<file path="config.mk">
export PLATFORM = asap7
export DESIGN_NAME = seg_pattern_reader_flat
export DESIGN_NICKNAME = d
export VERILOG_FILES = /design/src/rtl/seg_pkg.sv /design/src/rtl/seg_pattern_reader_if.sv /design/src/rtl/seg_pattern_lookup.sv /design/src/rtl/seg_pattern_reader.sv /design/src/flat_wrapper.sv
export SDC_FILE = /design/constraint.sdc
export NUM_CORES = 1
export LEC_CHECK = 0
export ABC_AREA = 1
export CORE_MARGIN = 1.2
export CORE_UTILIZATION = 55
export CORNER = TC
export DETAILED_ROUTE_END_ITERATION = 7
export DONT_BUFFER_PORTS = 1
export GPL_TIMING_DRIVEN = 0
export PLACE_DENSITY = 0.81
export SLEW_MARGIN = 20
export SYNTH_ARGS = -nofsm -noshare
export SYNTH_HDL_FRONTEND = slang
export SYNTH_HIERARCHICAL = 1
export SYNTH_MINIMUM_KEEP_SIZE = 0
export SYNTH_SLANG_ARGS = --single-unit
</file>
<file path="constraint.sdc">
# times in ps, capacitances in fF
create_clock -name clk -period 455 [get_ports clk]
set_clock_uncertainty 20 [all_clocks]
set_input_delay 68.25 -clock clk [delete_from_list [all_inputs] [get_ports clk]]
set_output_delay 68.25 -clock clk [all_outputs]
set_load 5 [all_outputs]
</file>
<file path="src/rtl/seg_pkg.sv">
// Seven-segment pattern reader: shared constants, pattern table, filter state and output word type.
// Latency: none (declarations only).
// Backpressure: not applicable.
package seg_pkg;

  // Segment bit positions in the active-high pattern; 1..5 run clockwise from top-right.
  localparam int SEG_TOP = 0;
  localparam int SEG_TR  = 1;
  localparam int SEG_BR  = 2;
  localparam int SEG_BOT = 3;
  localparam int SEG_BL  = 4;
  localparam int SEG_TL  = 5;
  localparam int SEG_MID = 6;

  localparam int SEG_W = 7;

  // Active-high segment patterns for hex digits 0..F, indexed by digit value.
  localparam logic [SEG_W-1:0] SEG_PATTERN [16] = '{
    7'h3F, 7'h06, 7'h5B, 7'h4F, 7'h66, 7'h6D, 7'h7D, 7'h07,
    7'h7F, 7'h6F, 7'h77, 7'h7C, 7'h39, 7'h5E, 7'h79, 7'h71
  };

  localparam logic [SEG_W-1:0] SEG_BLANK = 7'h00;

  typedef enum logic {
    SETTLE = 1'b0,
    LOCKED = 1'b1
  } reader_state_t;

  // Classified output word as carried by the output buffer.
  typedef struct packed {
    logic [3:0] digit;
    logic       blank;
    logic       pattern_error;
  } seg_word_t;

endpackage

</file>
<file path="src/rtl/seg_pattern_reader_if.sv">
// Bundle of the segment input bus, enable and the valid/ready digit output of the reader.
// Latency: none (wiring only).
// Backpressure: digit_ready from the consumer holds digit_valid and its word.
interface seg_pattern_reader_if;
  logic [6:0] segments_n;
  logic       enable;
  logic       digit_ready;
  logic [3:0] digit;
  logic       digit_valid;
  logic       blank;
  logic       pattern_error;
  logic       overrun;

  // Reader side: samples the bus, drives the classified word.
  modport master (
    input  segments_n, enable, digit_ready,
    output digit, digit_valid, blank, pattern_error, overrun
  );

  // Environment side: drives the bus and consumes words.
  modport slave (
    output segments_n, enable, digit_ready,
    input  digit, digit_valid, blank, pattern_error, overrun
  );
endinterface

</file>
<file path="src/rtl/seg_pattern_lookup.sv">
// Classifies an active-high segment pattern as hex digit, blank or illegal pattern.
// Latency: combinational.
// Backpressure: none.
module seg_pattern_lookup
  import seg_pkg::*;
(
  input  logic [SEG_W-1:0] s,
  output seg_word_t        word
);

  // Table search; patterns are unique so at most one entry can match.
  always_comb begin
    word = '0;
    if (s == SEG_BLANK) begin
      word.blank = 1'b1;
    end else begin
      word.pattern_error = 1'b1;
      for (int i = 0; i < 16; i++) begin
        if (s == SEG_PATTERN[i]) begin
          word.digit         = 4'(i);
          word.pattern_error = 1'b0;
        end
      end
    end
  end

endmodule

</file>
<file path="src/rtl/seg_pattern_reader.sv">
// Recovers hex digits from an async active-low seven-segment bus: sync, stability filter, classify, 1-entry buffer.
// Latency: bus change before edge k gives digit_valid after edge k+1+STABLE_CYCLES.
// Backpressure: word held until digit_ready; a new acceptance overwrites a pending word and sets sticky overrun.
module seg_pattern_reader
  import seg_pkg::*;
#(
  parameter int unsigned STABLE_CYCLES = 4
) (
  input  logic                 clk,
  input  logic                 reset_n,
  seg_pattern_reader_if.master bus
);

  // cnt holds (run length - 1): a changed sample restarts the run at 0.
  localparam logic [7:0] RUN_LAST = 8'(STABLE_CYCLES - 1);

  logic [SEG_W-1:0] sync1_q, sync1_d;
  logic [SEG_W-1:0] p_q, p_d;
  logic [SEG_W-1:0] p_prev_q, p_prev_d;
  logic [SEG_W-1:0] last_q, last_d;
  logic [7:0]       cnt_q, cnt_d;
  logic             have_last_q, have_last_d;
  reader_state_t    state_q, state_d;
  seg_word_t        word_q, word_d;
  seg_word_t        lookup_word;
  logic             valid_q, valid_d;
  logic             overrun_q, overrun_d;
  logic             accept;

  // Two-flop synchronizer on the inverted (active-high) bus.
  always_comb begin
    sync1_d = ~bus.segments_n;
    p_d     = sync1_q;
  end

  // Synchronizer registers; reset value matches the all-off bus.
  always_ff @(posedge clk) begin
    if (!reset_n) begin
      sync1_q <= '0;
      p_q     <= '0;
    end else begin
      sync1_q <= sync1_d;
      p_q     <= p_d;
    end
  end

  // Stability filter: run counter, LOCKED/SETTLE tracking and acceptance of new patterns.
  always_comb begin
    p_prev_d    = p_q;
    cnt_d       = cnt_q;
    state_d     = state_q;
    last_d      = last_q;
    have_last_d = have_last_q;
    accept      = 1'b0;

    if (!bus.enable || (p_q != p_prev_q)) begin
      cnt_d = '0;
    end else if (cnt_q != 8'hFF) begin
      cnt_d = cnt_q + 8'd1;
    end

    case (state_q)
      LOCKED: begin
        if (!bus.enable || (p_q != last_q)) begin
          state_d = SETTLE;
        end
      end
      default: ;
    endcase

    // A run that just reached its length is accepted only if it differs from the last accepted
    // pattern; this also covers a change seen in LOCKED when a single sample suffices.
    if (bus.enable && (cnt_d == RUN_LAST) && (!have_last_q || (p_q != last_q))) begin
      accept      = 1'b1;
      state_d     = LOCKED;
      last_d      = p_q;
      have_last_d = 1'b1;
    end
  end

  // Filter state registers.
  always_ff @(posedge clk) begin
    if (!reset_n) begin
      p_prev_q    <= '0;
      cnt_q       <= '0;
      state_q     <= SETTLE;
      last_q      <= '0;
      have_last_q <= 1'b0;
    end else begin
      p_prev_q    <= p_prev_d;
      cnt_q       <= cnt_d;
      state_q     <= state_d;
      last_q      <= last_d;
      have_last_q <= have_last_d;
    end
  end

  seg_pattern_lookup u_lookup (
    .s    (p_q),
    .word (lookup_word)
  );

  // One-entry output buffer; a same-cycle consume and load keeps valid high without overrun.
  always_comb begin
    word_d    = word_q;
    valid_d   = valid_q;
    overrun_d = overrun_q;
    if (accept) begin
      if (valid_q && !bus.digit_ready) begin
        overrun_d = 1'b1;
      end
      word_d  = lookup_word;
      valid_d = 1'b1;
    end else if (bus.digit_ready) begin
      valid_d = 1'b0;
    end
  end

  // Output buffer registers; every output comes straight from these flops.
  always_ff @(posedge clk) begin
    if (!reset_n) begin
      word_q    <= '0;
      valid_q   <= 1'b0;
      overrun_q <= 1'b0;
    end else begin
      word_q    <= word_d;
      valid_q   <= valid_d;
      overrun_q <= overrun_d;
    end
  end

  assign bus.digit         = word_q.digit;
  assign bus.blank         = word_q.blank;
  assign bus.pattern_error = word_q.pattern_error;
  assign bus.digit_valid   = valid_q;
  assign bus.overrun       = overrun_q;

endmodule

</file>
<file path="src/flat_wrapper.sv">
// flat-port wrapper written by rule: the top's interface ports become plain ports
module seg_pattern_reader_flat import seg_pkg::*;
#(
  parameter int unsigned STABLE_CYCLES = 4
)
  (clk, reset_n, bus_segments_n, bus_enable, bus_digit_ready, bus_digit, bus_digit_valid, bus_blank, bus_pattern_error, bus_overrun);
  seg_pattern_reader_if bus_i ();
  input  logic clk;
  input  logic reset_n;
  input wire logic [$bits(bus_i.segments_n)-1:0] bus_segments_n;
  input wire logic [$bits(bus_i.enable)-1:0] bus_enable;
  input wire logic [$bits(bus_i.digit_ready)-1:0] bus_digit_ready;
  output wire logic [$bits(bus_i.digit)-1:0] bus_digit;
  output wire logic [$bits(bus_i.digit_valid)-1:0] bus_digit_valid;
  output wire logic [$bits(bus_i.blank)-1:0] bus_blank;
  output wire logic [$bits(bus_i.pattern_error)-1:0] bus_pattern_error;
  output wire logic [$bits(bus_i.overrun)-1:0] bus_overrun;
  assign bus_i.segments_n = bus_segments_n;
  assign bus_i.enable = bus_enable;
  assign bus_i.digit_ready = bus_digit_ready;
  assign bus_digit = bus_i.digit;
  assign bus_digit_valid = bus_i.digit_valid;
  assign bus_blank = bus_i.blank;
  assign bus_pattern_error = bus_i.pattern_error;
  assign bus_overrun = bus_i.overrun;
  seg_pattern_reader #(.STABLE_CYCLES(STABLE_CYCLES)) u_core (.clk(clk), .reset_n(reset_n), .bus(bus_i));
endmodule
</file>
# Yosys cells after proc, flatten, opt, wreduce, memory -nomap -nowiden
# Cells that the tools add are included.
[totals]
elab_cells = 83
in_bits = 11
reg_bits = 45
out_inout_bits = 8
[op_classes]
n_eq_ne = 20
n_bitwise = 1
n_mux = 39
n_reduce_logical = 11
n_addsub = 1
[ops]
columns = ["op", "n"]
rows = [
  ["== test 7 bit, second input constant", 12],
  ["2-to-1 mux 4 bit", 15],
  ["2-to-1 mux 1 bit", 22],
  ["2-to-1 mux 8 bit", 2],
  ["== test 7 x 3 -> 1 bit, second input constant", 2],
  ["== test 7 x 6 -> 1 bit, second input constant", 2],
  ["inequality test 7 bit", 2],
  ["adder 8 x 1 -> 8 bit, second input constant", 1],
  ["== test 8 x 2 -> 1 bit, second input constant", 1],
  ["inequality test 8 bit, second input constant", 1],
  ["zero test 7 bit", 1],
  ["NOT 7 bit", 1],
  ["logical AND 1 bit", 3],
  ["zero test 1 bit", 3],
  ["logical OR 1 bit", 2],
  ["AND reduction 2 bit", 1],
  ["nonzero test 2 bit", 1],
]

# Logic depth before layout (Yosys ltp)
# Gate-level depths: netlist of the first run.
[logic_depth]
depth_word = 18
ltp_mapped = 13
mapped_depth_nobuf = 11

# Modules after synthesis
# Netlist of the first run, hierarchy kept.
[modules_own_cells]
columns = ["module", "seq_area_each_um2", "cells_each", "area_per_inst_um2", "instances"]
rows = [
  ["seg_pattern_reader", 13.122, 248, 33.519, 1],
  ["seg_pattern_lookup", 0.000, 74, 7.786, 1],
]

# Least setup slack after synthesis of the first run
# No wires, ideal clock.
[synth_timing]
path_kind = "reg2reg"
startpoint = "reg u_core.cnt_q[0]"
endpoint = "reg u_core.word_q (netlist bit u_core/bus.digit[0])"
stages_incl_launch_ff = 11
slack_ps = 148.8
synth_period_minus_slack_ps = 306.2
t_arrival_ps = 265.9
cell_sequence = "DFFHQNx1 -> NOR2x2 -> AND2x4 -> NAND2x2 -> AOI21x1 -> NAND2x1 -> NOR2x1 -> NAND2x2 -> BUFx12f -> NOR2x1 -> NOR2x2"
[synth_via]
elab_chain_len = 7
[synth_lines]
columns = ["item", "line_no", "source"]
rows = [
  ["from (decl)", "seg_pattern_reader.sv:21", "logic [7:0] cnt_q, cnt_d;"],
  ["from (signal assigned)", "seg_pattern_reader.sv:91", "cnt_q <= cnt_d;"],
  ["adder 8 x 1 -> 8 bit / inequality test 8 bit (equally long branches)", "seg_pattern_reader.sv:59, seg_pattern_reader.sv:58", ""],
  ["2-to-1 mux 8 bit *", "seg_pattern_reader.sv:58", "end else if (cnt_q != 8'hFF) begin"],
  ["2-to-1 mux 8 bit *", "seg_pattern_reader.sv:56", "if (!bus.enable || (p_q != p_prev_q)) begin"],
  ["== test 8 x 2 -> 1 bit *", "seg_pattern_reader.sv:73", "if (bus.enable && (cnt_d == RUN_LAST) && (!have_last_q || (p_q != last_q))) begin"],
  ["logical AND 1 bit * (2 in a row)", "seg_pattern_reader.sv:73", ""],
  ["2-to-1 mux 1 bit *", "seg_pattern_reader.sv:73", ""],
  ["to (signal assigned)", "seg_pattern_reader.sv:126", "word_q <= word_d;"],
  ["to (decl)", "seg_pattern_reader.sv:24", "seg_word_t word_q, word_d;"],
]
# Every way passes the cells marked *; elsewhere a longest branch is shown, timed or not.
# A chain may end at the register's enable or synchronous reset.

# Worst setup path after layout of the first run
[layout_timing]
startpoint = "reg u_core.cnt_q[1]"
endpoint = "reg u_core.word_q (netlist bit u_core/bus.digit[0])"
# Same word-level chain as after synthesis.

==> results of run 1 <==
## cell type report
| type | count | area [sq um] | area share (%) |
|---|---|---|---|
| inverters | 46 | 2.26 | 5.01 |
| clock buffers | 5 | 0.365 | 0.808 |
| repair buffers | 15 | 1.09 | 2.42 |
| well taps | 62 | 1.81 | 4.01 |
| clock inverters | 3 | 0.525 | 1.16 |
| multi-input cells | 221 | 24.5 | 54.3 |
| flip-flops and latches | 45 | 13.1 | 29.1 |
| plain buffers | 10 | 1.46 | 3.23 |
## report_power, final
group / total [mW] / switching [mW] / internal, mW
registers: 0.120 / 0.00240 / 0.118
logic: 0.0280 / 0.0160 / 0.0120
clock network: 0.0587 / 0.0429 / 0.0159
## cells in the final DEF (no fill, tap or decap)
master	netlist	layout
AND2x2_ASAP7_75t_R	9	9
AND2x4_ASAP7_75t_R	1	1
AND3x1_ASAP7_75t_R	5	5
AND4x1_ASAP7_75t_R	1	1
AO21x1_ASAP7_75t_R	1	1
AOI21x1_ASAP7_75t_R	11	11
BUFx12f_ASAP7_75t_R	2	2
BUFx2_ASAP7_75t_R	2	22
BUFx3_ASAP7_75t_R	1	1
BUFx5_ASAP7_75t_R	1	1
BUFx6f_ASAP7_75t_R	4	4
CKINVDCx6p67_ASAP7_75t_R	0	1
DFFHQNx1_ASAP7_75t_R	45	45
INVx1_ASAP7_75t_R	38	38
INVx2_ASAP7_75t_R	3	3
INVx3_ASAP7_75t_R	3	4
INVx4_ASAP7_75t_R	1	1
INVx5_ASAP7_75t_R	0	1
INVx6_ASAP7_75t_R	1	1
NAND2x1_ASAP7_75t_R	35	35
NAND2x2_ASAP7_75t_R	8	8
NAND3x1_ASAP7_75t_R	4	4
NOR2x1_ASAP7_75t_R	68	68
NOR2x2_ASAP7_75t_R	23	23
NOR3x1_ASAP7_75t_R	5	5
NOR3x2_ASAP7_75t_R	1	1
OA211x2_ASAP7_75t_R	1	1
OA21x2_ASAP7_75t_R	2	2
OAI21x1_ASAP7_75t_R	20	20
OR3x1_ASAP7_75t_R	5	5
OR4x1_ASAP7_75t_R	1	1
OR4x2_ASAP7_75t_R	1	1
XNOR2x2_ASAP7_75t_R	12	12
XOR2x2_ASAP7_75t_R	7	7
## synthesized netlist by cell type, types with 7 or more instances
cell type / count
NOR2x2_ASAP7_75t_R: 23
XOR2x2_ASAP7_75t_R: 7
XNOR2x2_ASAP7_75t_R: 12
INVx1_ASAP7_75t_R: 38
DFFHQNx1_ASAP7_75t_R: 45
OAI21x1_ASAP7_75t_R: 20
AND2x2_ASAP7_75t_R: 9
NOR2x1_ASAP7_75t_R: 68
NAND2x2_ASAP7_75t_R: 8
AOI21x1_ASAP7_75t_R: 11
NAND2x1_ASAP7_75t_R: 35
## state kept, by name, indices dropped and copies added, names as in the netlist
register and flops:
u_core/p_prev_d 7, u_core/last_q 7, u_core/have_last_q 1, u_core/bus.digit_valid 1, u_core/bus.pattern_error 1, u_core/p_prev_q 7, u_core/bus.blank 1, u_core/bus.overrun 1
u_core/p_d 7, u_core/cnt_q 8, u_core/bus.digit 4
## metal layers
metal	global-route usage (%)	wire length, microns	up-vias
M1	-	-	1014
M2	12.6	217	1212
M3	12.4	282	60
M4	2.03	32	10
M5	1.15	9	0
M6	0	0	0
M7	0	0	-
## worst reg2reg max path, stage by stage, from the launching register on
cell,delay [ps]
DFFHQNx1_ASAP7_75t_R,76
NOR2x2_ASAP7_75t_R,30
AND2x4_ASAP7_75t_R,32
NAND2x2_ASAP7_75t_R,11
AOI21x1_ASAP7_75t_R,19
NAND2x1_ASAP7_75t_R,21
NOR2x1_ASAP7_75t_R,17
NAND2x2_ASAP7_75t_R,33
BUFx12f_ASAP7_75t_R,33
NOR2x1_ASAP7_75t_R,21
NOR2x2_ASAP7_75t_R,12
## worst max path at each step
| stage | start | to | slack [ps] | cells after the start |
|---|---|---|---|---|
| after floorplan | u_core/cnt_q[0]$_SDFF_PN0_ | u_core/bus.digit[0]$_SDFFE_PN0P_ | 149 | 10 |
| after global routing | u_core/cnt_q[1]$_SDFF_PN0_ | u_core/bus.digit[0]$_SDFFE_PN0P_ | 105 | 10 |
| final | u_core/cnt_q[1]$_SDFF_PN0_ | u_core/bus.digit[0]$_SDFFE_PN0P_ | 120 | 10 |
| after detailed placement | u_core/cnt_q[1]$_SDFF_PN0_ | u_core/bus.digit[0]$_SDFFE_PN0P_ | 127 | 10 |
| after global placement | u_core/cnt_q[0]$_SDFF_PN0_ | u_core/bus.digit[0]$_SDFFE_PN0P_ | 130 | 10 |
| after CTS | u_core/cnt_q[1]$_SDFF_PN0_ | u_core/bus.digit[0]$_SDFFE_PN0P_ | 122 | 10 |
## cells by family (layout without fill, tap and decap cells)
family / Yosys count / count (layout) / synth area share, %
xor gates and xnor gates: 19 / 19 / 7.38
AOI/OAI and AO/OA: 35 / 35 / 9.74
buffers and inverters: 56 / 79 / 9.00
and+or+nand+nor: 167 / 167 / 42.1
DFF: 45 / 45 / 31.8
==> results.md, run 1 <==
Pwr:
- The power density over the cells is 4590 nW/um^2.
- Total power for the finished layout comes to 0.207 mW.
- For this design the static power due to leakage is 40.3 nW.
- VDD sags by at most ~1.4 mV.

STA:
- Headroom to the max-slew limit came out at 73.2%.
- Setup repair after global routing left no endpoint under its margin.
- The total count of hold-check failures in the final report is 0.
- The highest attainable clock frequency is 2980 MHz.
- The final critical-path setup slack is 120 ps.
- In the finished design, the share of the clock period the worst path needs comes to roughly three quarters.
- For the pin with the worst max-slew slack, the measured transition is 85.6 ps.
- The total negative setup slack is 0 ps.
- The number of max-slew violations in the final report was 0.
- The number of setup violations in the final report is 0.
- The tightest hold path in the finished design has a slack of 7.57 ps.
- The shortest period the worst path allows is 335 ps.

Final layout:
- The post-route non-filler standard cell count is slightly above 400.
- The number of fillers in the final layout is 389.
- The post-route cell area is 45.1 sq um.
- The area growth from synthesis to final layout is 9.18%.
- At the end of the flow the core is filled with cells to 62.8%.
- The count of inserted antenna diode cells is 0.
- The share of post-route cells with drive strength above 1 is 30.7%.
- The number of nets in the finished design is 355.

Floorplan:
- The die area is 122 sq um.
- The floorplan core area is 71.9 sq um.
- In this run the horizontal extent of the chip is roughly 11 microns.
- The die height is 11.1 microns.
- The initial cell density of the core is 57.5%.
- The number of top-level pins is 19.
- Row generation in the floorplan step produced 31 rows.

Setup path:
- The critical path buffer and inverter count is 1.
- STA puts the critical path data required time at 480 ps.
- STA classifies the critical path startpoint as a flop.
- The cell family contributing the most delay on the critical path is simple AND/OR/NAND/NOR gates.
- The maximum fanout along the worst path is 10.
- The reg-to-reg critical path endpoint is u_core/bus.digit[0]$_SDFFE_PN0P_.
- The setup check on the worst reg-to-reg path leaves a slack of 120 ps.
- The critical path goes through NOR2x2 -> AND2x4 -> NAND2x2 -> AOI21x1 -> NAND2x1 -> NOR2x1 -> NAND2x2 -> BUFx12f -> NOR2x1 -> NOR2x2.
- For this run, the slowest stage of the critical path takes 76 ps.
- The count of cells along the worst register-to-register path is 10.
- The startpoint of the worst-slack reg-to-reg timing path is u_core/cnt_q[1]$_SDFF_PN0_.
- The worst-path cell with the longest stage delay is DFFHQNx1_ASAP7_75t_R.
- STA classifies the critical path endpoint as a flop.
- STA puts the critical path data arrival time at 361 ps.
- The critical path is of the reg2reg type.

Clocking:
- The H-tree generated during clock tree synthesis spans 2 levels.
- The number of sinks driven by the clock tree is 45.
- The clock latency at the later pin of the worst-skew pair is around 58 ps.
- The maximum buffer depth of the clock tree is 2.
- The clock-pin slew of the registers on the worst-case setup and hold paths is between 40 and 50 ps.
- The CTS buffer count is 5.
- The number of setup buffers added after CTS is 0.
- The number of hold-repair buffers added at the cts stage is 15.
- The TritonCTS clock tree is done.
- The tree is rooted in a BUFx2_ASAP7_75t_R.
- The number of instances resized during post-cts repair is 0.

Drt:
- The number of detailed-route iterations in the first pass is 2.
- For this run, design rule violations remaining after detail routing come to 0.
- The average wire per cell in the routed design is 1.33 microns.
- The detailed router finished its first iteration with 12 violations.
- The detail route stage leaves a number of antenna-violating nets equal to 0.
- The overall via count from detail_route is 2296.
- The routed wire length is approximately 540 microns.
- After detailed routing, the number of vias per cell comes to 5.64.

Synthesis:
- In the post-synthesis netlist, the biggest area contributors are DFFHQNx1_ASAP7_75t_R, NOR2x1_ASAP7_75t_R, NOR2x2_ASAP7_75t_R.
- The share of flip-flops with an asynchronous set or reset after synthesis is 0%.
- After synthesis, the largest area contributor takes up 31.8% of total cell area.
- In the synthesized netlist, the number of instances is 322.
- The post-synth net total is 333.
- The count of different cell masters after synthesis is 32.
- The netlist area before placement is 41.3 sq um.
- Yosys printed 34 warnings.
- In this run, synthesis produced a sequential element count of 45.
- The proportion of synthesized chip area in sequential cells is 31.8%.
- The mean cell area of the mapped netlist is 0.128 sq um.
- The most used flip-flop cell after synthesis is DFFHQNx1_ASAP7_75t_R.
- The largest total area in the synthesized netlist belongs to DFFHQNx1_ASAP7_75t_R.

GRT:
- The total routing resource utilization after global routing is 5.84%.
- The number of global-route vias before repair is between 2000 and 2500.
- The first global-routing pass estimated around 960 microns of wire.
- For this run the aggregate overflow at the end of global routing stands at 0.
- The maximum number of pins on one net before global-route repair is 17.

Worst hold path:
- The hold path startpoint is bus_segments_n[3].
- The hold path depth is 3.
- In this run the worst hold path is classified as in2reg.
- For hold timing, the worst endpoint is u_core/p_d[3]$_SDFF_PN0_.

Flow run:
- The number of maximum-capacitance constraint violations is 0.

Place:
- Summed over all nets, the half-perimeter wirelength after detailed placement is 438 microns.
- The cell count after placement is 384.
- At the placement stage, the worst setup path has a slack of 127 ps.
- At the end of routability-driven placement, the weighted congestion stood at 0.525.
- The placement-stage cell area is about 43 sq um.
- Input and output buffers added on the ports amount to 0.

Status:
- The flow ran to the end, and the final reports show no timing, DRC or antenna violations.
Note: power is estimated with default switching activity, not from simulation.
==> inputs of run 2 (changes only) <==
--- a/config.mk
+++ b/config.mk
@@ -12,7 +12,7 @@
 export DETAILED_ROUTE_END_ITERATION = 7
 export DONT_BUFFER_PORTS = 1
 export GPL_TIMING_DRIVEN = 0
-export PLACE_DENSITY = 0.81
+export PLACE_DENSITY = 0.84
 export SLEW_MARGIN = 20
 export SYNTH_ARGS = -nofsm -noshare
 export SYNTH_HDL_FRONTEND = slang
==> constraint.sdc (replaced) <==
# times in ps, capacitances in fF
create_clock -name clk -period 300 [get_ports clk]
set_clock_uncertainty 20 [all_clocks]
set_input_delay 45 -clock clk [delete_from_list [all_inputs] [get_ports clk]]
set_output_delay 45 -clock clk [all_outputs]
set_load 5 [all_outputs]
==> results.md, run 2 (synthesized netlist as in run 1, its figures left out) <==
Clocking:
- The CTS buffer count is 5 (unchanged).
- The clock-pin slew of the registers on the worst-case setup and hold paths is 48 ps (about the same).
- The clock latency at the later pin of the worst-skew pair is 59 ps (was 58 ps).
- The TritonCTS clock tree is done (unchanged).
- The maximum buffer depth of the clock tree is 2 (unchanged).
- The number of H-tree levels is 2 (unchanged).
- The number of sinks driven by the clock tree is 45 (unchanged).
- The root buffer cell is BUFx2_ASAP7_75t_R (unchanged).

Floorplan:
- The floorplan core area is 71.9 sq um (unchanged).
- The die height is 11.1 microns (unchanged).
- The die area is 122 sq um (unchanged).
- The initial cell density of the core was 57.5% (unchanged).
- The number of top-level pins came to 19 (unchanged).
- The number of rows in the core area was 31 (unchanged).
- The floorplan die width was 11.1 microns (unchanged).

STA:
- The highest attainable clock frequency is 3160 MHz (was 2980 MHz).
- The number of setup violations in the final report is 15 (was 0).
- The shortest period the worst path allows is 316 ps (was 335 ps).
- The final critical-path setup slack is -16.2 ps (was 120 ps).
- The total negative setup slack is -193 ps (was 0 ps).
- The total count of hold-check failures in the final report is 0 (unchanged).
- The max-slew headroom at the worst pin is 79.9% (was 73.2%).
- The actual transition at the worst max-transition pin is 64.4 ps (was 85.6 ps).
- The number of max-slew violations in the final report came to 0 (unchanged).
- The fraction of the cycle the final worst path needs was 105% (was 73.7%).
- RSZ-0062 raised after global routing: yes (was no).

Final layout:
- The number of fillers in the final layout is 332 (was 389).
- The post-route cell area came to 49.4 sq um (was 45.1 sq um).
- The register with the most flip-flops was u_core/cnt_q (unchanged).
- Commonest cells after routing, fill and taps aside: NOR2x1_ASAP7_75t_R, DFFHQNx1_ASAP7_75t_R, BUFx2_ASAP7_75t_R (was NOR2x1_ASAP7_75t_R, DFFHQNx1_ASAP7_75t_R, INVx1_ASAP7_75t_R).
- The most frequent standard cell in the layout excluding fill and tap cells was NOR2x1_ASAP7_75t_R (unchanged).
- The count of inserted antenna diode cells came to 0 (unchanged).
- The share of post-route cells with drive strength above 1 came to 41.1% (was 30.7%).
- The number of nets in the finished design came to 399 (was 355).
- The area growth from synthesis to final layout was 19.7% (was 9.18%).
- The flip-flop count of the largest register, all copies and words added is 8 (unchanged).
- The post-route non-filler standard cell count is 451 (was 407).

Drt:
- The routed wire length is 621 microns (was 542 microns).
- The average wire per cell in the routed design is 1.38 microns (was 1.33 microns).
- The number of nets still failing antenna checks after routing is 0 (unchanged).
- The number of detailed-route iterations in the first pass came to 3 (was 2).
- The DRC violation total after the first TritonRoute iteration is 16 (was 12).
- The total DRC errors in the routed layout is 0 (unchanged).
- The overall via count from detail_route was 2522 (was 2296).
- The routed via count divided by cell count is 5.59 (was 5.64).

GRT:
- The busiest metal layer after global routing is M3 (was M2).
- The maximum number of pins on one net before global-route repair is 17 (unchanged).
- The total routing resource utilization after global routing was 6.70% (was 5.84%).
- The routing usage on M2 is 13.6% (was 12.6%).
- The total congestion overflow came to 0 (unchanged).
- The global-route wire length before repair was 1080 microns (was 957 microns).
- The M4 usage in global routing is 2.16% (was 2.03%).
- The M3 track demand over resource in global routing is 15.0% (was 12.4%).
- The number of global-route vias before repair is 2549 (was 2274).

Setup path:
- The total number of cells along the worst setup path is 11 (was 10).
- Cell Chain, Critical Path: INVx1 -> BUFx6f -> NAND2x2 -> NOR2x2 -> NAND2x1 -> NAND2x1 -> NOR2x1 -> NAND3x1 -> NOR2x2 -> NOR2x1 -> NOR2x2 (was NOR2x2 -> AND2x4 -> NAND2x2 -> AOI21x1 -> NAND2x1 -> NOR2x1 -> NAND2x2 -> BUFx12f -> NOR2x1 -> NOR2x2).
- The cell family contributing the most delay on the critical path was simple AND/OR/NAND/NOR gates (unchanged).
- The count of cells along the worst register-to-register path is 11 (was 10).
- The sort of element at the start of the critical path was a flop (unchanged).
- The stage delay of the slowest cell on the critical path is 79 ps (was 76 ps).
- The arrival time at the worst endpoint is 342 ps (was 361 ps).
- The worst setup path startpoint is u_core/p_prev_d[5]$_SDFF_PN0_ (was u_core/cnt_q[1]$_SDFF_PN0_).
- The type of destination of the critical path is a flop (unchanged).
- The data required time of the critical path is 326 ps (was 480 ps).
- The critical path buffer and inverter count came to 2 (was 1).
- The setup slack of the worst register-to-register path is -16 ps (was 120 ps).
- The startpoint of the worst-slack reg-to-reg timing path is u_core/p_prev_d[5]$_SDFF_PN0_ (was u_core/cnt_q[1]$_SDFF_PN0_).
- The startpoint-to-endpoint class of the critical path is reg2reg (unchanged).
- The worst-path cell with the longest stage delay is DFFHQNx1_ASAP7_75t_R (unchanged).
- The reg-to-reg critical path endpoint is u_core/bus.pattern_error$_SDFFE_PN0P_ (was u_core/bus.digit[0]$_SDFFE_PN0P_).
- The dominant cell type by count on the critical path is NOR2x2_ASAP7_75t_R.
- The capturing instance or port of the critical path is u_core/bus.pattern_error$_SDFFE_PN0P_ (was u_core/bus.digit[0]$_SDFFE_PN0P_).
- The maximum fanout along the worst path is 7 (was 10).

Pwr:
- The worst-case vdd ir drop came to 3.61 mV (was 1.43 mV).
- The power density over the cells is 7150 nW/um^2 (was 4590 nW/um^2).
- The standby leakage power is 48.6 nW (was 40.3 nW).
- The total design power is 0.354 mW (was 0.207 mW).

Place:
- The routability congestion estimate from global placement is 0.524 (was 0.525).
- The cell count after placement came to 384 (unchanged).
- The count of port buffers added during placement is 0 (unchanged).
- The half-perimeter wire length after detailed placement is 444 microns (was 438 microns).
- The placement-stage cell area was 43.1 sq um (unchanged).

Worst hold path:
- The path category of the worst min-delay check is in2reg (unchanged).
- The hold path depth came to 4 (was 3).

Status:
- Status: finished, violations left (was finished clean).
- The checks that failed: setup timing.

Flow run:
- The number of maximum-capacitance constraint violations was 0 (unchanged).
==> run 2: cell count changes in the layout (fill, tap and decap cells not counted), sizes merged <==
cell / change
BUF: +45
CKINVDC: -1
==> run 2: repair_timing <==
| action | in CTS | in global routing |
|---|---|---|
| pin swaps | 14 | 12 |
| setup buffers | 20 | 6 |
| hold endpoints to repair | 14 | 0 |
| setup endpoints to repair | 16 | 16 |
| gates resized for setup | 11 | 4 |
| hold buffers | 31 | 0 |
| cloned | 2 | 0 |
==> run 2: cell type report <==
cell class | instances | area [sq um] | area share [%]
multi-input cells | 221 | 24.8 | 50.2
flip-flops and latches | 45 | 13.2 | 26.6
repair buffers | 59 | 4.88 | 9.88
inverters | 46 | 2.27 | 4.60
well taps | 62 | 1.81 | 3.66
plain buffers | 10 | 1.46 | 2.95
clock buffers | 6 | 0.802 | 1.62
clock inverters | 2 | 0.233 | 0.472
==> run 2: routing by layer <==
metal | routed length (microns) | vias to the layer above
M1 | - | 1102
M2 | 237 | 1350
M3 | 335 | 61
M4 | 36 | 9
M5 | 11 | 0
M6 | 0 | 0
M7 | 0 | -
==> run 2: worst min path at each step <==
stage | start | end | slack (ps)
after floorplan | bus_segments_n[0] | u_core/p_d[0]$_SDFF_PN0_ | 22
after global placement | bus_segments_n[1] | u_core/p_d[1]$_SDFF_PN0_ | 22
after detailed placement | bus_segments_n[5] | u_core/p_d[5]$_SDFF_PN0_ | 23
after CTS | reset_n | u_core/last_q[0]$_SDFFE_PN0P_ | 1
after global routing | reset_n | u_core/last_q[0]$_SDFFE_PN0P_ | 0.8
final | reset_n | u_core/last_q[0]$_SDFFE_PN0P_ | 5
==> run 2: power by group <==
part,internal [mW],total (mW),switching (mW)
clock network,0.0549,0.121,0.0660
registers,0.179,0.182,0.00303
logic,0.0235,0.0506,0.0271
==> run 2: metrics by stage <==
step                      hold slack (ps)  setup slack, ps  util (%)
after floorplan                      22.4            -3.71         -
after global placement               22.5            -23.6      60.0
after detailed placement             22.7            -26.3      60.0
after CTS                            1.38            -17.0      67.7
after global routing                0.765            -26.2      68.8
final                                5.29            -16.2      68.8
==> run 2: worst reg2reg max path, delay by kind of cell (launching register included) <==
| family | cells | stage delay (ps) |
|---|---|---|
| and+or+nand+nor | 9 | 144 |
| buffers and inverters | 2 | 61 |
| DFF | 1 | 79 |
==> inputs of run 3 (changes only) <==
--- a/config.mk
+++ b/config.mk
@@ -13,6 +13,7 @@
 export DONT_BUFFER_PORTS = 1
 export GPL_TIMING_DRIVEN = 0
 export PLACE_DENSITY = 0.84
+export RECOVER_POWER = 100
 export SLEW_MARGIN = 20
 export SYNTH_ARGS = -nofsm -noshare
 export SYNTH_HDL_FRONTEND = slang
==> results.md, run 3 (synthesized netlist as in run 1, its figures left out) <==
Setup path:
- The data required time of the critical path is 326 ps (about the same).
- The worst-path cell with the longest stage delay was DFFHQNx1_ASAP7_75t_R (unchanged).
- The cell family contributing the most delay on the critical path was simple AND/OR/NAND/NOR gates (unchanged).
- The type of destination of the critical path is a flop (unchanged).
- The arrival time at the worst endpoint is 342 ps (about the same).
- The stage delay of the slowest cell on the critical path is 79 ps (about the same).
- Cell Chain, Critical Path: INVx1 -> BUFx6f -> NAND2x2 -> NOR2x2 -> NAND2x1 -> NAND2x1 -> NOR2x1 -> NAND3x1 -> NOR2x2 -> NOR2x1 -> NOR2x2 (unchanged).
- The maximum fanout along the worst path is 7 (unchanged).
- The dominant cell type by count on the critical path is NOR2x2_ASAP7_75t_R (unchanged).
- The startpoint-to-endpoint class of the critical path is reg2reg (unchanged).
- The critical path buffer and inverter count is 2 (unchanged).
- The sort of element at the start of the critical path was a flop (unchanged).

Clocking:
- The TritonCTS clock tree was done (unchanged).
- The clock latency at the later pin of the worst-skew pair was 59 ps (about the same).
- The CTS buffer count came to 5 (unchanged).
- The clock-pin slew of the registers on the worst-case setup and hold paths is 48 ps (about the same).
- The number of H-tree levels is 2 (unchanged).
- The maximum buffer depth of the clock tree is 2 (unchanged).
- The number of sinks driven by the clock tree is 45 (unchanged).
- The root buffer cell is BUFx2_ASAP7_75t_R (unchanged).

Drt:
- The overall via count from detail_route is 2557 (was 2522).
- The average wire per cell in the routed design came to 1.38 microns (about the same).
- The wire length on M2 was 234 microns (was 237 microns).
- The total DRC errors in the routed layout was 0 (unchanged).
- The total M4 wirelength after detailed routing is 40 microns (was 36 microns).
- The routed via count divided by cell count is 5.67 (was 5.59).
- The DRC violation total after the first TritonRoute iteration came to 15 (was 16).
- The number of nets still failing antenna checks after routing is 0 (unchanged).
- The top routing layer in use is M5 (unchanged).
- The routed wire length is 623 microns (was 621 microns).
- The total M3 wirelength after detailed routing was 336 microns (was 335 microns).
- The number of detailed-route iterations in the first pass is 3 (unchanged).

Place:
- The count of port buffers added during placement is 0 (unchanged).
- The routability congestion estimate from global placement is 0.524 (unchanged).
- The cell count after placement is 384 (unchanged).
- The half-perimeter wire length after detailed placement is 444 microns (unchanged).

Final layout:
- The share of post-route cells with drive strength above 1 is 41.1% (unchanged).
- The most frequent standard cell in the layout excluding fill and tap cells is NOR2x1_ASAP7_75t_R (unchanged).
- The count of inserted antenna diode cells is 0 (unchanged).
- Commonest cells after routing, fill and taps aside: NOR2x1_ASAP7_75t_R, DFFHQNx1_ASAP7_75t_R, BUFx2_ASAP7_75t_R (unchanged).
- The flip-flop count of the largest register, all copies and words added is 8 (unchanged).
- The number of nets in the finished design was 399 (unchanged).
- The post-route non-filler standard cell count is 451 (unchanged).
- The area growth from synthesis to final layout came to 19.7% (about the same).
- The final design utilization is 68.8% (about the same).
- The register with the most flip-flops is u_core/cnt_q (unchanged).

Floorplan:
- The die area came to 122 sq um (unchanged).
- The floorplan die width is 11.1 microns (unchanged).
- The number of rows in the core area is 31 (unchanged).
- The number of top-level pins is 19 (unchanged).
- The floorplan core area is 71.9 sq um (unchanged).
- The initial cell density of the core is 57.5% (unchanged).
- The die height is 11.1 microns (unchanged).

GRT:
- The total routing resource utilization after global routing was 6.70% (unchanged).
- The maximum number of pins on one net before global-route repair is 17 (unchanged).
- The global-route wire length before repair came to 1080 microns (unchanged).
- The total congestion overflow is 0 (unchanged).
- The number of global-route vias before repair is 2549 (unchanged).

Status:
- Violated checks: setup timing (unchanged).
- Status: finished, violations left (unchanged).

STA:
- The highest attainable clock frequency is 3160 MHz (about the same).
- The max-slew headroom at the worst pin came to 80.2% (was 79.9%).
- The total negative setup slack is -199 ps (was -193 ps).
- The actual transition at the worst max-transition pin is 63.3 ps (was 64.4 ps).
- The fraction of the cycle the final worst path needs came to 105% (about the same).
- RSZ-0062 raised after global routing: yes (unchanged).
- The total count of hold-check failures in the final report is 0 (unchanged).
- The number of max-slew violations in the final report was 0 (unchanged).
- The final critical-path setup slack is -16.3 ps (was -16.2 ps).
- The number of setup violations in the final report is 15 (unchanged).
- The shortest period the worst path allows was 316 ps (about the same).

Pwr:
- The worst-case vdd ir drop is 3.61 mV (about the same).
- The total design power is 0.354 mW (about the same).
- The standby leakage power is 48.6 nW (about the same).
- The power density over the cells was 7160 nW/um^2 (was 7150 nW/um^2).

Worst hold path:
- The path category of the worst min-delay check is in2reg (unchanged).

Flow run:
- The number of maximum-capacitance constraint violations is 0 (unchanged).
run 3: cell count changes in the layout (fill, tap and decap cells not counted):
cell,delta
BUFx2_ASAP7_75t_R,+1
BUFx3_ASAP7_75t_R,-1
run 3: worst reg2reg max path: stages (launching register included):
cell	delay, ps
DFFHQNx1_ASAP7_75t_R	79
INVx1_ASAP7_75t_R	30
BUFx6f_ASAP7_75t_R	31
NAND2x2_ASAP7_75t_R	21
NOR2x2_ASAP7_75t_R	17
NAND2x1_ASAP7_75t_R	19
NAND2x1_ASAP7_75t_R	16
NOR2x1_ASAP7_75t_R	16
NAND3x1_ASAP7_75t_R	15
NOR2x2_ASAP7_75t_R	12
NOR2x1_ASAP7_75t_R	16
NOR2x2_ASAP7_75t_R	12
run 3: what timing repair did:
action | 4_1_cts | 5_1_grt
setup buffers | 20 | 6
endpoints found under the hold margin | 14 | 0
hold buffers | 31 | 0
endpoints found under the setup margin | 16 | 16
resized for setup | 11 | 4
pin swaps | 14 | 12
cloned | 2 | 0
run 3: per-layer routing:
metal | track usage [%] | vias to the layer above
M7 | 0 | -
M6 | 0 | 0
M5 | 1.56 | 0
M4 | 2.16 | 9
M3 | 15.0 | 69
M2 | 13.6 | 1377
M1 | - | 1102
run 3: area by class of cell:
| cell class | instances | area [sq um] |
|---|---|---|
| sequential | 45 | 13.2 |
| tap | 62 | 1.81 |
| multi-input combinational | 221 | 24.8 |
| clock buffer | 6 | 0.802 |
| timing repair buffer | 59 | 4.87 |
| clock inverter | 2 | 0.233 |
| fill | 332 | 22.4 |
| inverter | 46 | 2.27 |
| buffer | 10 | 1.46 |
run 3: final timing paths:
| path | start | to | slack [ps] | cells after the start |
|---|---|---|---|---|
| worst max-delay path | u_core/p_prev_d[5]$_SDFF_PN0_ | u_core/bus.pattern_error$_SDFFE_PN0P_ | -16 | 11 |
| worst max register to register | u_core/p_prev_d[5]$_SDFF_PN0_ | u_core/bus.pattern_error$_SDFFE_PN0P_ | -16 | 11 |
| worst min register to register | u_core/p_d[4]$_SDFF_PN0_ | u_core/p_prev_d[4]$_SDFF_PN0_ | 24 | 1 |
| worst min-delay path | reset_n | u_core/last_q[0]$_SDFFE_PN0P_ | 5 | 4 |
run 3: report_power, final:
part           internal (mW)  switching [mW]
Sequential             0.179         0.00302
Clock                 0.0550          0.0663
Combinational         0.0234          0.0271
run 3: per-stage QoR:
| step | hold slack (ps) | instance area [sq um] | setup WS, ps |
|---|---|---|---|
| after floorplan | 22.4 | 41.3 | -3.71 |
| after global placement | 22.5 | 43.1 | -23.6 |
| after detailed placement | 22.7 | 43.1 | -26.3 |
| after CTS | 1.38 | 48.7 | -17.0 |
| after global routing | 0.765 | 49.4 | -26.2 |
| final | 5.34 | 49.4 | -16.3 |
